--- src/rtl/i2c_pkg.sv ---
// Shared constants for the I2C FIFO bank: status_reg bit positions, reset value, default depth.
package i2c_pkg;
    localparam int ST_TX_FULL  = 7;
    localparam int ST_TX_EMPTY = 6;
    localparam int ST_RX_FULL  = 5;
    localparam int ST_RX_EMPTY = 4;
    localparam int ST_TX_OVF   = 3;
    localparam int ST_RX_OVF   = 2;
    localparam int ST_TX_UDF   = 1;
    localparam int ST_RX_UDF   = 0;

    localparam logic [7:0] ST_RESET = 8'b0101_0000;

    localparam int FIFO_DEPTH = 8;
    localparam int FIFO_AW    = 3;
endpackage

--- src/rtl/i2c_sync_fifo.sv ---
// Single-clock byte FIFO with registered read data and one-cycle overflow/underflow event pulses.
module i2c_sync_fifo #(
    parameter int DEPTH = 8,
    parameter int AW    = 3
) (
    input  logic          clk,
    input  logic          rst,
    input  logic          wr_en,
    input  logic [7:0]    wdata,
    input  logic          rd_en,
    output logic [7:0]    rdata,
    output logic [AW:0]   count,
    output logic          full,
    output logic          empty,
    output logic          ovf,
    output logic          udf
);
    localparam logic [AW:0] LP_FULL = (AW+1)'(DEPTH);

    logic [7:0]  r_mem [DEPTH];
    logic [AW-1:0] r_wptr;
    logic [AW-1:0] r_rptr;
    logic [AW:0] r_count;
    logic [7:0]  r_rdata;
    logic        w_push;
    logic        w_pop;

    assign full  = (r_count == LP_FULL);
    assign empty = (r_count == '0);
    assign count = r_count;
    assign rdata = r_rdata;

    // A pop in the same cycle frees a slot, so a full FIFO still accepts the push.
    assign w_pop  = rd_en && !empty;
    assign w_push = wr_en && (!full || w_pop);
    assign ovf    = wr_en && !w_push;
    assign udf    = rd_en && empty;

    always_ff @(posedge clk) begin
        if (w_push) begin
            r_mem[r_wptr] <= wdata;
        end
    end

    always_ff @(posedge clk) begin
        if (rst) begin
            r_wptr  <= '0;
            r_rptr  <= '0;
            r_count <= '0;
            r_rdata <= 8'h00;
        end else begin
            if (w_push) begin
                r_wptr <= r_wptr + AW'(1);
            end
            if (w_pop) begin
                r_rptr  <= r_rptr + AW'(1);
                r_rdata <= r_mem[r_rptr];
            end
            case ({w_push, w_pop})
                2'b10:   r_count <= r_count + (AW+1)'(1);
                2'b01:   r_count <= r_count - (AW+1)'(1);
                default: r_count <= r_count;
            endcase
        end
    end
endmodule

--- src/rtl/i2c_fifo_bank.sv ---
// TX/RX byte FIFOs between the APB slave and I2C master, plus the packed status register.
module i2c_fifo_bank
    import i2c_pkg::*;
#(
    parameter int DEPTH = FIFO_DEPTH,
    parameter int AW    = FIFO_AW
) (
    input  logic          PCLK,
    input  logic          PRESET,
    input  logic          tx_wr_en,
    input  logic [7:0]    tx_wdata,
    input  logic          tx_rd_en,
    output logic [7:0]    tx_rdata,
    input  logic          rx_wr_en,
    input  logic [7:0]    rx_wdata,
    input  logic          rx_rd_en,
    output logic [7:0]    rx_rdata,
    input  logic          err_clr,
    output logic [AW:0]   tx_count,
    output logic [AW:0]   rx_count,
    output logic [7:0]    status_reg
);
    logic       w_tx_full, w_tx_empty, w_tx_ovf, w_tx_udf;
    logic       w_rx_full, w_rx_empty, w_rx_ovf, w_rx_udf;
    logic [3:0] w_evt;
    logic [3:0] r_err;

    i2c_sync_fifo #(.DEPTH(DEPTH), .AW(AW)) u_tx_fifo (
        .clk(PCLK), .rst(PRESET),
        .wr_en(tx_wr_en), .wdata(tx_wdata),
        .rd_en(tx_rd_en), .rdata(tx_rdata),
        .count(tx_count), .full(w_tx_full), .empty(w_tx_empty),
        .ovf(w_tx_ovf), .udf(w_tx_udf)
    );

    i2c_sync_fifo #(.DEPTH(DEPTH), .AW(AW)) u_rx_fifo (
        .clk(PCLK), .rst(PRESET),
        .wr_en(rx_wr_en), .wdata(rx_wdata),
        .rd_en(rx_rd_en), .rdata(rx_rdata),
        .count(rx_count), .full(w_rx_full), .empty(w_rx_empty),
        .ovf(w_rx_ovf), .udf(w_rx_udf)
    );

    // Ordered to match status_reg[3:0]; a fresh event overrides a coincident clear.
    assign w_evt = {w_tx_ovf, w_rx_ovf, w_tx_udf, w_rx_udf};

    always_ff @(posedge PCLK) begin
        if (PRESET) begin
            r_err <= 4'b0000;
        end else begin
            r_err <= w_evt | (r_err & {4{~err_clr}});
        end
    end

    always_comb begin
        status_reg              = 8'h00;
        status_reg[ST_TX_FULL]  = w_tx_full;
        status_reg[ST_TX_EMPTY] = w_tx_empty;
        status_reg[ST_RX_FULL]  = w_rx_full;
        status_reg[ST_RX_EMPTY] = w_rx_empty;
        status_reg[ST_TX_OVF]   = r_err[3];
        status_reg[ST_RX_OVF]   = r_err[2];
        status_reg[ST_TX_UDF]   = r_err[1];
        status_reg[ST_RX_UDF]   = r_err[0];
    end
endmodule

--- config.mk ---
export PLATFORM = asap7
export DESIGN_NAME = i2c_fifo_bank
export DESIGN_NICKNAME = d
export VERILOG_FILES = /design/src/rtl/i2c_pkg.sv /design/src/rtl/i2c_sync_fifo.sv /design/src/rtl/i2c_fifo_bank.sv
export SDC_FILE = /design/constraint.sdc
export NUM_CORES = 1
export LEC_CHECK = 0
export BUFFER_PORTS_ARGS = -buffer_cell BUFx2_ASAP7_75t_R
export CORE_AREA = 1 1 21.3 21.5
export CORNER = TC
export CTS_BUF_LIST = BUFx8_ASAP7_75t_R
export DETAILED_ROUTE_END_ITERATION = 8
export DIE_AREA = 0 0 22.3 22.5
export PLACE_DENSITY = 0.56
export SETUP_SLACK_MARGIN = 40.0
export SYNTH_ARGS = -nofsm -noshare
export SYNTH_HDL_FRONTEND = slang
export SYNTH_SLANG_ARGS = --single-unit
export TNS_END_PERCENT = 50
--- constraint.sdc ---
# times in ps, capacitances in fF
create_clock -name PCLK -period 380 [get_ports PCLK]
set_clock_uncertainty 20 [all_clocks]
set_input_delay 57 -clock PCLK [delete_from_list [all_inputs] [get_ports PCLK]]
set_output_delay 57 -clock PCLK [all_outputs]
set_load 2 [all_outputs]
==> results of run 1 <==
where the power goes:
group	total, mW	internal (mW)	switching [mW]	leakage, nW
combinational	0.613	0.296	0.317	68.2
sequential	0.783	0.707	0.0760	37.9
clock	0.357	0.170	0.187	5.04
total	1.75	1.17	0.579	111
placed cells by master (no fill, tap or decap), drive strengths merged, types with 2 or more instances in the layout:
master / instances
BUF: 88
AO32: 19
AO21: 80
AND5: 3
FA: 2
AND2: 12
OAI21: 9
NAND2: 111
AND4: 7
NAND3: 4
XOR2: 3
OR4: 4
INV: 161
OR2: 7
OA211: 72
AO211: 3
DFFHQN: 168
OR3: 62
AND3: 74
XNOR2: 2
AOI21: 14
OA21: 65
NOR2: 29
registers in the layout, indices dropped and copies added, names as in the netlist:
register and flops:
u_rx_fifo.r_rptr 3, r_err 4, u_rx_fifo.count 4, u_tx_fifo.r_rptr 3, u_tx_fifo.r_mem 64, u_tx_fifo.r_wptr 3
u_tx_fifo.count 4, u_tx_fifo.rdata 8, u_rx_fifo.rdata 8, u_rx_fifo.r_wptr 3, u_rx_fifo.r_mem 64
worst reg2reg max path: stages (launching register included):
cell	delay [ps]
DFFHQNx1_ASAP7_75t_R	81
NAND3x2_ASAP7_75t_R	26
OA211x2_ASAP7_75t_R	46
FAx1_ASAP7_75t_R	25
INVx1_ASAP7_75t_R	19
OR4x1_ASAP7_75t_R	46
OA211x2_ASAP7_75t_R	39
AO21x1_ASAP7_75t_R	22
per-layer routing:
layer  GRT usage, %  up-vias  part of all wire, %
M1                -     3288                    -
M2            15.02     4515                   45
M3            11.92      321                   47
M4            1.501       41                  5.6
M5            1.492        0                  1.7
M6                0        0                    0
M7                0        -                    0
kinds of logic after synthesis:
logic type,count (synthesis),share of synthesized area (%)
xor+xnor,5,0.7024
simple gates,314,23.96
buf+inv,216,9.797
fa+ha+maj,2,0.3450
flops,168,41.40
compound gates,264,23.80
through the flow:
| step | setup slack (ps) | power [mW] |
|---|---|---|
| after floorplan | 58.62 | 1.336 |
| after global placement | 48.75 | 1.410 |
| after detailed placement | 43.09 | 1.412 |
| after CTS | 45.38 | 1.759 |
| after global routing | 38.51 | 1.812 |
| final | 48.65 | 1.753 |
synthesized netlist by cell type (3+ instances only):
cell / n / area [um^2]
AND5x1_ASAP7_75t_R: 3 / 0.3499
OAI21x1_ASAP7_75t_R: 9 / 1.050
OR3x1_ASAP7_75t_R: 62 / 5.424
AND3x1_ASAP7_75t_R: 73 / 6.386
BUFx2_ASAP7_75t_R: 55 / 4.010
OA21x2_ASAP7_75t_R: 65 / 6.634
AO32x1_ASAP7_75t_R: 19 / 2.216
AO21x1_ASAP7_75t_R: 72 / 6.299
DFFHQNx1_ASAP7_75t_R: 168 / 48.99
AO21x2_ASAP7_75t_R: 8 / 0.8165
OA211x2_ASAP7_75t_R: 72 / 8.398
NAND3x1_ASAP7_75t_R: 3 / 0.4811
NAND2x1_ASAP7_75t_R: 110 / 9.623
INVx1_ASAP7_75t_R: 150 / 6.561
BUFx3_ASAP7_75t_R: 10 / 0.8748
OR2x2_ASAP7_75t_R: 7 / 0.6124
AOI21x1_ASAP7_75t_R: 14 / 1.633
NOR2x1_ASAP7_75t_R: 28 / 2.449
AND4x1_ASAP7_75t_R: 7 / 0.7144
OR4x1_ASAP7_75t_R: 4 / 0.4082
AO211x2_ASAP7_75t_R: 3 / 0.6998
AND2x2_ASAP7_75t_R: 12 / 1.050
how the worst min path moves through the flow:
stage / start / endpoint / cells past startpoint
2_1_floorplan: u_tx_fifo.r_mem[1][0] / u_tx_fifo.r_mem[1][0] / 2
3_3_place_gp: u_tx_fifo.r_mem[5][7] / u_tx_fifo.r_mem[5][7] / 2
3_5_place_dp: u_tx_fifo.r_mem[5][6] / u_tx_fifo.r_mem[5][6] / 2
4_1_cts: err_clr / r_err[3] / 3
5_1_grt: err_clr / r_err[3] / 3
6_report: err_clr / r_err[3] / 3
layout make-up:
type	instances	share of cell area, %
Inverter	150	5.159
Multi-Input combinational cell	585	45.41
Timing Repair Buffer	70	4.379
Tap cell	150	3.439
Clock buffer	18	2.476
Clock inverter	11	0.5847
Sequential cell	168	38.55
what timing repair did:
item,4_1_cts,5_1_grt
hold buffers,0,0
endpoints found under the setup margin,1,2
resized for setup,1,1
==> results.sh, run 1 <==
export IMPL_syn_instance_count=969
export IMPL_regToRegEndpoint="u_rx_fifo.count[2]"
export IMPL_clockRootBuffer="BUFx8_ASAP7_75t_R"
export IMPL_route_antenna_remaining_nets=0
export IMPL_endpoint_kind="output port"
export IMPL_postCtsSetupRepairBufs=0
export IMPL_slew_violations=0
export IMPL_fin_area_um2=127.2
export IMPL_dr_wl_m3_mm=1.200
export IMPL_power_leakage_nw=111.1
export IMPL_required_ps=303
export IMPL_floorplan_die_width_um=22.30
export IMPL_reg2reg_setup_slack_ps=54
export IMPL_wire_length_of_the_first_global_routing_pass_mm=3.910
export IMPL_synth_distinct_cells=34
export IMPL_rr_startpoint="u_rx_fifo.count[2]"
export IMPL_drive_above_1_share_pct=27.54
export IMPL_route_detailed_drc=0
export IMPL_clock_latency_reported_for_the_late_side_of_the_worst_skew_pair_ps=66
export IMPL_grt_setup_unrepaired="true"
export IMPL_largest_net_degree_at_the_start_of_global_routing=68
export IMPL_critical_path_n_buffers_inverters=1
export IMPL_combined_area_of_the_multi_input_logic_cells_um2=57.75
export IMPL_hold_class="input port to flop"
export IMPL_pin_count=55
export IMPL_vdd_ir_drop_worst_uv=3470
export IMPL_synth_fp_nets=994
export IMPL_status="complete, no violations"
export IMPL_first_pass_iters=4
export IMPL_cts_inserted_buffers=17
export IMPL_cp_depth=3
export IMPL_gp_routability_congestion=0.5479
export IMPL_wire_length_on_m2_mm=1.144
export IMPL_core_region_area_um2=410.1
export IMPL_detail_route_wl_per_cell_um=2.197
export IMPL_dpl_cell_area_um2=123.3
export IMPL_ctsHtreeMaxLevel=4
export IMPL_tritoncts="done"
export IMPL_layout_nets=1017
export IMPL_cap_viol_max_count=0
export IMPL_yosys_warnings=1
export IMPL_slowest_stage="DFFHQNx1_ASAP7_75t_R"
export IMPL_synth_flop_cell="DFFHQNx1_ASAP7_75t_R"
export IMPL_transition_time_of_the_tightest_slew_check_pin_ps=163.4
export IMPL_timing_fmax_ghz=3.018
export IMPL_synth_seq_cells=168
export IMPL_groute_usage_overall_pct=6.142
export IMPL_setup_worst_path_class="flop to output port"
export IMPL_power_density_cell_area_nw_per_um2=13780
export IMPL_fp_dieArea_um2=501.8
export IMPL_critical_path_startpoint="u_tx_fifo.count[0]"
export IMPL_layout_core_utilization_pct=31.02
export IMPL_rr_worst_depth=7
export IMPL_hold_worst_slack_ps=3.805
export IMPL_endpoint="status_reg[7]"
export IMPL_port_buffer_count=54
export IMPL_num_fill_cells=1897
export IMPL_total_neg_setup_slack_ps=0
export IMPL_synth_area_um2=118.3
export IMPL_area_growth_syn_to_layout_pct=7.492
export IMPL_timing_critical_path_fanout_max=10
export IMPL_num_vias=8165
export IMPL_asyncSetResetFlopFracSynth_pct=0
export IMPL_cts_reportedPaths_clkPinSlew_ps=17
export IMPL_dr_wl_m4_um=143
export IMPL_die_h_um=22.50
export IMPL_place_inst=1123
export IMPL_dp_hpwl_mm=1.698
export IMPL_diodes=0
export IMPL_critical_path_top_delay_family="simple AND/OR/NAND/NOR gates"
export IMPL_ff_latch_area_um2=49.03
export IMPL_drt_iter0_drc=228
export IMPL_num_rows=75
export IMPL_route_final_wire_length_mm=2.531
export IMPL_route_detailed_vias_per_inst=7.088
export IMPL_critical_path_cell_chain="AND3x2 -> AND2x2 -> BUFx2"
export IMPL_hold_violations=0
export IMPL_period_minus_slack_ps=331.3
export IMPL_first_global_vias=7398
export IMPL_global_route_overflow_total=0
export IMPL_initial_utilization_pct=28.85
export IMPL_cts_sink_count=168
export IMPL_clock_path_buffers=2
export IMPL_timing_final_crit_share_pct=87.20
export IMPL_synth_area_per_cell_um2=0.1221
export IMPL_share_of_synthesized_area_occupied_by_flip_flops_and_latches_pct=41.40
export IMPL_stdcell_count=1152
export IMPL_delay_contributed_by_the_slowest_stage_of_the_critical_path_ps=75
export IMPL_max_slew_margin_pct=48.95
export IMPL_worst_endpoint_arrival_ps=254
export IMPL_finalSetupViolCount=0
export IMPL_crit_path_start_kind="flop"
(Power assumes the default switching activity.)
==> inputs of run 2 (changes only) <==
PLACE_DENSITY = not set   (was 0.56)
PLACE_DENSITY_LB_ADDON = 0.2   (was not set)
==> results.sh, run 2 (synthesis results as in run 1) <==
export IMPL_status="complete, no violations"
export IMPL_route_final_wire_length_mm=2.633
export IMPL_ctsHtreeMaxLevel=4
export IMPL_drive_above_1_share_pct=28.10
export IMPL_layout_cells_most_common_list="165 x DFFHQNx1_ASAP7_75t_R, 150 x INVx1_ASAP7_75t_R, 110 x NAND2x1_ASAP7_75t_R"
export IMPL_crit_path_start_kind="flop"
export IMPL_initial_utilization_pct=28.85
export IMPL_timing_critical_path_fanout_max=10
export IMPL_vdd_ir_drop_worst_uv=3267
export IMPL_pin_count=55
export IMPL_layout_top_registers="u_rx_fifo.r_mem x64, u_tx_fifo.r_mem x64"
export IMPL_regToRegEndpoint="u_rx_fifo.count[2]"
export IMPL_timing_final_crit_share_pct=88.22
export IMPL_endpoint_kind="output port"
export IMPL_period_minus_slack_ps=335.2
export IMPL_core_region_area_um2=410.1
export IMPL_globalRoute_busiestLayer="M2"
export IMPL_largest_net_degree_at_the_start_of_global_routing=68
export IMPL_place_inst=1124
export IMPL_die_h_um=22.50
export IMPL_route_detailed_vias_per_inst=7.080
export IMPL_area_growth_syn_to_layout_pct=8.737
export IMPL_rr_worst_depth=7
export IMPL_power_density_cell_area_nw_per_um2=13900
export IMPL_clock_path_buffers=2
export IMPL_route_detailed_drc=0
export IMPL_port_buffer_count=54
export IMPL_num_rows=75
export IMPL_transition_time_of_the_tightest_slew_check_pin_ps=160.1
export IMPL_setup_worst_path_class="flop to output port"
export IMPL_critical_path_startpoint="u_tx_fifo.count[0]"
export IMPL_diodes=0
export IMPL_dp_hpwl_mm=1.775
export IMPL_global_route_usage_m4_pct=1.677
export IMPL_route_antenna_remaining_nets=0
export IMPL_critical_path_n_buffers_inverters=1
export IMPL_cts_sink_count=168
export IMPL_clock_latency_reported_for_the_late_side_of_the_worst_skew_pair_ps=68
export IMPL_postCtsSetupRepairBufs=0
export IMPL_drt_iter0_drc=119
export IMPL_required_ps=303
export IMPL_clockRootBuffer="BUFx8_ASAP7_75t_R"
export IMPL_detail_route_wl_per_cell_um=2.276
export IMPL_hold_violations=0
export IMPL_slew_violations=0
export IMPL_stdcell_count=1157
export IMPL_hold_class="input port to flop"
export IMPL_max_slew_margin_pct=49.98
export IMPL_grt_setup_unrepaired="true"
export IMPL_rr_startpoint="u_rx_fifo.count[3]"
export IMPL_groute_usage_overall_pct=6.453
export IMPL_critical_path_top_delay_family="simple AND/OR/NAND/NOR gates"
export IMPL_globalRoutem3Util_pct=12.16
export IMPL_first_pass_iters=4
export IMPL_layout_core_utilization_pct=31.37
export IMPL_cap_viol_max_count=0
export IMPL_floorplan_die_width_um=22.30
export IMPL_num_vias=8191
export IMPL_tritoncts="done"
export IMPL_global_route_overflow_total=0
export IMPL_critical_path_cell_chain="AND3x2 -> AND2x2 -> BUFx2"
export IMPL_mostFrequentLayoutCell="DFFHQNx1_ASAP7_75t_R"
export IMPL_delay_contributed_by_the_slowest_stage_of_the_critical_path_ps=75
export IMPL_total_neg_setup_slack_ps=0
export IMPL_cts_inserted_buffers=17
export IMPL_fp_dieArea_um2=501.8
export IMPL_worst_endpoint_arrival_ps=258
export IMPL_timing_fmax_ghz=2.983
export IMPL_slowest_stage="DFFHQNx1_ASAP7_75t_R"
export IMPL_power_leakage_nw=111.9
export IMPL_cp_depth=3
export IMPL_m2_usage_pct=15.93
export IMPL_reg2reg_setup_slack_ps=51
export IMPL_endpoint="status_reg[7]"
export IMPL_layout_nets=1019
export IMPL_wire_length_of_the_first_global_routing_pass_mm=4.087
export IMPL_cts_reportedPaths_clkPinSlew_ps=20
export IMPL_finalSetupViolCount=0
export IMPL_first_global_vias=7566
export IMPL_gp_routability_congestion=0.5398
-- run 2: changes by cell type in the layout (fill, tap and decap cells not counted), sizes merged --
| cell | before | now |
|---|---|---|
| BUF | 88 | 89 |
| CKINVDC | 0 | 4 |
-- run 2: what timing repair did --
action | CTS | global route
endpoints found under the hold margin | 1 | 0
gates resized for setup | 1 | 1
hold buffers | 1 | 0
setup endpoints to repair | 1 | 3
-- run 2: metrics by stage --
step	hold WS (ps)	total power, mW	cell area [um^2]	setup slack (ps)
2_1_floorplan	43.34	1.336	118.3	58.62
3_3_place_gp	44.78	1.417	123.3	53.40
3_5_place_dp	44.93	1.416	123.3	53.73
4_1_cts	2.031	1.803	128.6	42.40
5_1_grt	1.616	1.857	128.7	34.29
6_report	5.100	1.788	128.7	44.76
-- run 2: layout make-up --
class | count | area [um^2]
fillers | 1980 | 281.4
multi-input cells | 585 | 57.75
flip-flops and latches | 168 | 49.03
inverters | 150 | 6.561
repair buffers | 72 | 5.672
well taps | 150 | 4.374
clock buffers | 17 | 2.974
clock inverters | 15 | 2.289
-- run 2: worst min path at each step --
stage / from / to / slack (ps) / cells after the start
4_1_cts: tx_wdata[2] / u_tx_fifo.r_mem[4][2] / 2 / 2
3_5_place_dp: u_rx_fifo.r_mem[3][6] / u_rx_fifo.r_mem[3][6] / 45 / 2
2_1_floorplan: u_tx_fifo.r_mem[1][0] / u_tx_fifo.r_mem[1][0] / 43 / 2
3_3_place_gp: u_tx_fifo.r_mem[5][7] / u_tx_fifo.r_mem[5][7] / 45 / 2
6_report: tx_wdata[7] / u_tx_fifo.r_mem[4][7] / 5 / 2
5_1_grt: tx_wdata[4] / u_tx_fifo.r_mem[4][4] / 2 / 2
-- run 2: per-layer routing --
| metal | routed length, um | vias up |
|---|---|---|
| M1 | - | 3294 |
| M2 | 1230 | 4553 |
| M3 | 1199 | 293 |
| M4 | 142 | 51 |
| M5 | 60 | 0 |
| M6 | 0 | 0 |
| M7 | 0 | - |
-- run 2: where the power goes --
part | internal (mW) | total, mW | switching [mW] | leakage [nW]
sequential | 0.705 | 0.783 | 0.0777 | 37.9
clock | 0.174 | 0.395 | 0.221 | 5.80
combinational | 0.296 | 0.610 | 0.314 | 68.2
==> inputs of run 3 (changes only) <==
--- a/config.mk
+++ b/config.mk
@@ -10,3 +10,3 @@
 export CORNER = TC
-export CTS_BUF_LIST = BUFx8_ASAP7_75t_R
+export CTS_BUF_LIST = BUFx2_ASAP7_75t_R
 export DETAILED_ROUTE_END_ITERATION = 8
--- a/constraint.sdc
+++ b/constraint.sdc
@@ -5,2 +5,2 @@
 set_output_delay 57 -clock PCLK [all_outputs]
-set_load 2 [all_outputs]
+set_load 5 [all_outputs]
==> results.sh, run 3 (synthesis results as in run 1) <==
export IMPL_dr_wl_m4_um=144
export IMPL_area_growth_syn_to_layout_pct=13.05
export IMPL_critical_path_top_delay_family="compound AO/OA/AOI/OAI gates"
export IMPL_layout_core_utilization_pct=32.62
export IMPL_timing_critical_path_fanout_max=6
export IMPL_reg2reg_setup_slack_ps=45
export IMPL_delay_contributed_by_the_slowest_stage_of_the_critical_path_ps=73
export IMPL_transition_time_of_the_tightest_slew_check_pin_ps=160.7
export IMPL_route_antenna_remaining_nets=0
export IMPL_initial_utilization_pct=28.85
export IMPL_route_detailed_vias_per_inst=6.966
export IMPL_wire_length_of_the_first_global_routing_pass_mm=4.284
export IMPL_net_switching_power_mw=0.6586
export IMPL_gp_routability_congestion=0.5398
export IMPL_max_slew_margin_pct=49.77
export IMPL_seq_power_share_pct=43.5
export IMPL_grt_setup_unrepaired="true"
export IMPL_power_switching_fraction_pct=37.14
export IMPL_worst_endpoint_arrival_ps=406
export IMPL_ctsHtreeMaxLevel=4
export IMPL_power_leakage_nw=117.5
export IMPL_detail_route_wl_per_cell_um=2.241
export IMPL_layout_nets=1102
export IMPL_finalSetupViolCount=0
export IMPL_timing_fmax_ghz=2.990
export IMPL_wire_length_on_m2_mm=1.260
export IMPL_route_final_wire_length_mm=2.779
export IMPL_clockRootBuffer="BUFx2_ASAP7_75t_R"
export IMPL_p_int_mw=1.115
export IMPL_power_density_cell_area_nw_per_um2=13260
export IMPL_setup_worst_path_class="flop to flop"
export IMPL_hold_class="input port to flop"
export IMPL_groute_usage_overall_pct=6.792
export IMPL_port_buffer_count=54
export IMPL_diodes=0
export IMPL_place_ws_ps=53.73
export IMPL_first_pass_iters=4
export IMPL_crit_path_start_kind="flop"
export IMPL_layout_top_registers="u_rx_fifo.r_mem x64, u_tx_fifo.r_mem x64"
export IMPL_route_detailed_drc=0
export IMPL_critical_path_cell_chain="BUFx3 -> NAND3x2 -> OA211x2 -> FAx1 -> INVx1 -> OR4x1 -> OA211x2 -> AO21x1"
export IMPL_timing_final_crit_share_pct=88.03
export IMPL_first_global_vias=7922
export IMPL_power_clock_fraction_pct=16.1
export IMPL_vdd_ir_drop_worst_uv=2926
export IMPL_mostFrequentLayoutCell="DFFHQNx1_ASAP7_75t_R"
export IMPL_layout_cells_most_common_list="162 x DFFHQNx1_ASAP7_75t_R, 148 x INVx1_ASAP7_75t_R, 130 x BUFx2_ASAP7_75t_R, 110 x NAND2x1_ASAP7_75t_R"
export IMPL_clock_path_buffers=2
export IMPL_dp_hpwl_mm=1.775
export IMPL_fp_dieArea_um2=501.8
export IMPL_drive_above_1_share_pct=34.22
export IMPL_status="complete, no violations"
export IMPL_global_route_overflow_total=0
export IMPL_combPwrFrac_pct=40.5
export IMPL_required_ps=452
export IMPL_period_minus_slack_ps=334.5
export IMPL_cts_inserted_buffers=17
export IMPL_cap_viol_max_count=0
export IMPL_pin_count=55
export IMPL_tritoncts="done"
export IMPL_dr_wl_m3_mm=1.310
export IMPL_die_h_um=22.50
export IMPL_num_vias=8638
export IMPL_critical_path_n_buffers_inverters=2
export IMPL_hold_violations=0
export IMPL_num_rows=75
export IMPL_total_neg_setup_slack_ps=0
export IMPL_cts_sink_count=168
export IMPL_endpoint_kind="flop"
export IMPL_core_region_area_um2=410.1
export IMPL_slowest_stage="DFFHQNx1_ASAP7_75t_R"
export IMPL_critical_path_most_common_cell="OA211x2_ASAP7_75t_R"
export IMPL_clock_latency_reported_for_the_late_side_of_the_worst_skew_pair_ps=94
export IMPL_slew_violations=0
export IMPL_layout_setup_ws_ps=45.50
export IMPL_floorplan_die_width_um=22.30
export IMPL_cts_reportedPaths_clkPinSlew_ps=50
export IMPL_largest_net_degree_at_the_start_of_global_routing=68
export IMPL_drt_iter0_drc=158
[run 3: cell types whose count changed in the layout (fill, tap and decap cells not counted), sizes merged]
| cell | previous run | this run |
|---|---|---|
| BUF | 89 | 172 |
[run 3: worst register-to-register path, stage delays in order, from the launching register on]
cell	delay, ps
DFFHQNx1_ASAP7_75t_R	73
BUFx3_ASAP7_75t_R	29
NAND3x2_ASAP7_75t_R	18
OA211x2_ASAP7_75t_R	44
FAx1_ASAP7_75t_R	25
INVx1_ASAP7_75t_R	18
OR4x1_ASAP7_75t_R	45
OA211x2_ASAP7_75t_R	39
AO21x1_ASAP7_75t_R	22
[run 3: layout make-up]
class	instances	area [um^2]
Fill cell	1984	276.3
Multi-Input combinational cell	585	57.98
Sequential cell	168	49.08
Timing Repair Buffer	155	12.20
Inverter	150	6.590
Tap cell	150	4.374
Clock inverter	15	2.289
Clock buffer	17	1.239
[run 3: worst paths after layout]
check | start | depth (start not counted) | to
worst min register to register | u_tx_fifo.r_mem[5][2] | 2 | u_tx_fifo.r_mem[5][2]
worst min-delay path | tx_rd_en | 4 | r_err[1]
worst max-delay path | u_rx_fifo.count[1] | 8 | u_rx_fifo.count[2]
worst max register to register | u_rx_fifo.count[1] | 8 | u_rx_fifo.count[2]
[run 3: metrics by stage]
step / cell area [um^2] / power [mW] / hold slack (ps) / instances
global route: 133.8 / 1.842 / 1.241 / 1240
CTS: 132.9 / 1.768 / 1.770 / 1232
detailed placement: 123.3 / 1.452 / 44.93 / 1124
floorplan: 118.3 / 1.372 / 43.34 / 969
finish: 133.8 / 1.773 / 12.39 / 1240
global placement: 123.3 / 1.453 / 44.78 / 1124
[run 3: per-layer routing]
layer | GRT usage, % | share of wire, % | vias to the layer above
M3 | 13.21 | 47 | 314
M6 | 0 | 0 | 0
M5 | 1.853 | 2.3 | 0
M2 | 16.40 | 45 | 4808
M1 | - | - | 3460
M4 | 1.662 | 5.2 | 56
M7 | 0 | 0 | -
[run 3: what timing repair did]
item / 4_1_cts / 5_1_grt
endpoints found under the hold margin: 151 / 1
gates resized for setup: 11 / 8
pin swaps: 3 / 3
endpoints found under the setup margin: 6 / 8
setup buffers: 14 / 7
hold buffers: 62 / 1
cloned: 0 / 0
[run 3: power by group through the flow]
stage / Clock (mW) / Combinational (mW) / Sequential (mW)
after floorplan: 0 / 0.583 / 0.789
after global placement: 0 / 0.649 / 0.804
after detailed placement: 0 / 0.648 / 0.804
after CTS: 0.292 / 0.705 / 0.771
after global routing: 0.307 / 0.756 / 0.778
final: 0.285 / 0.718 / 0.771
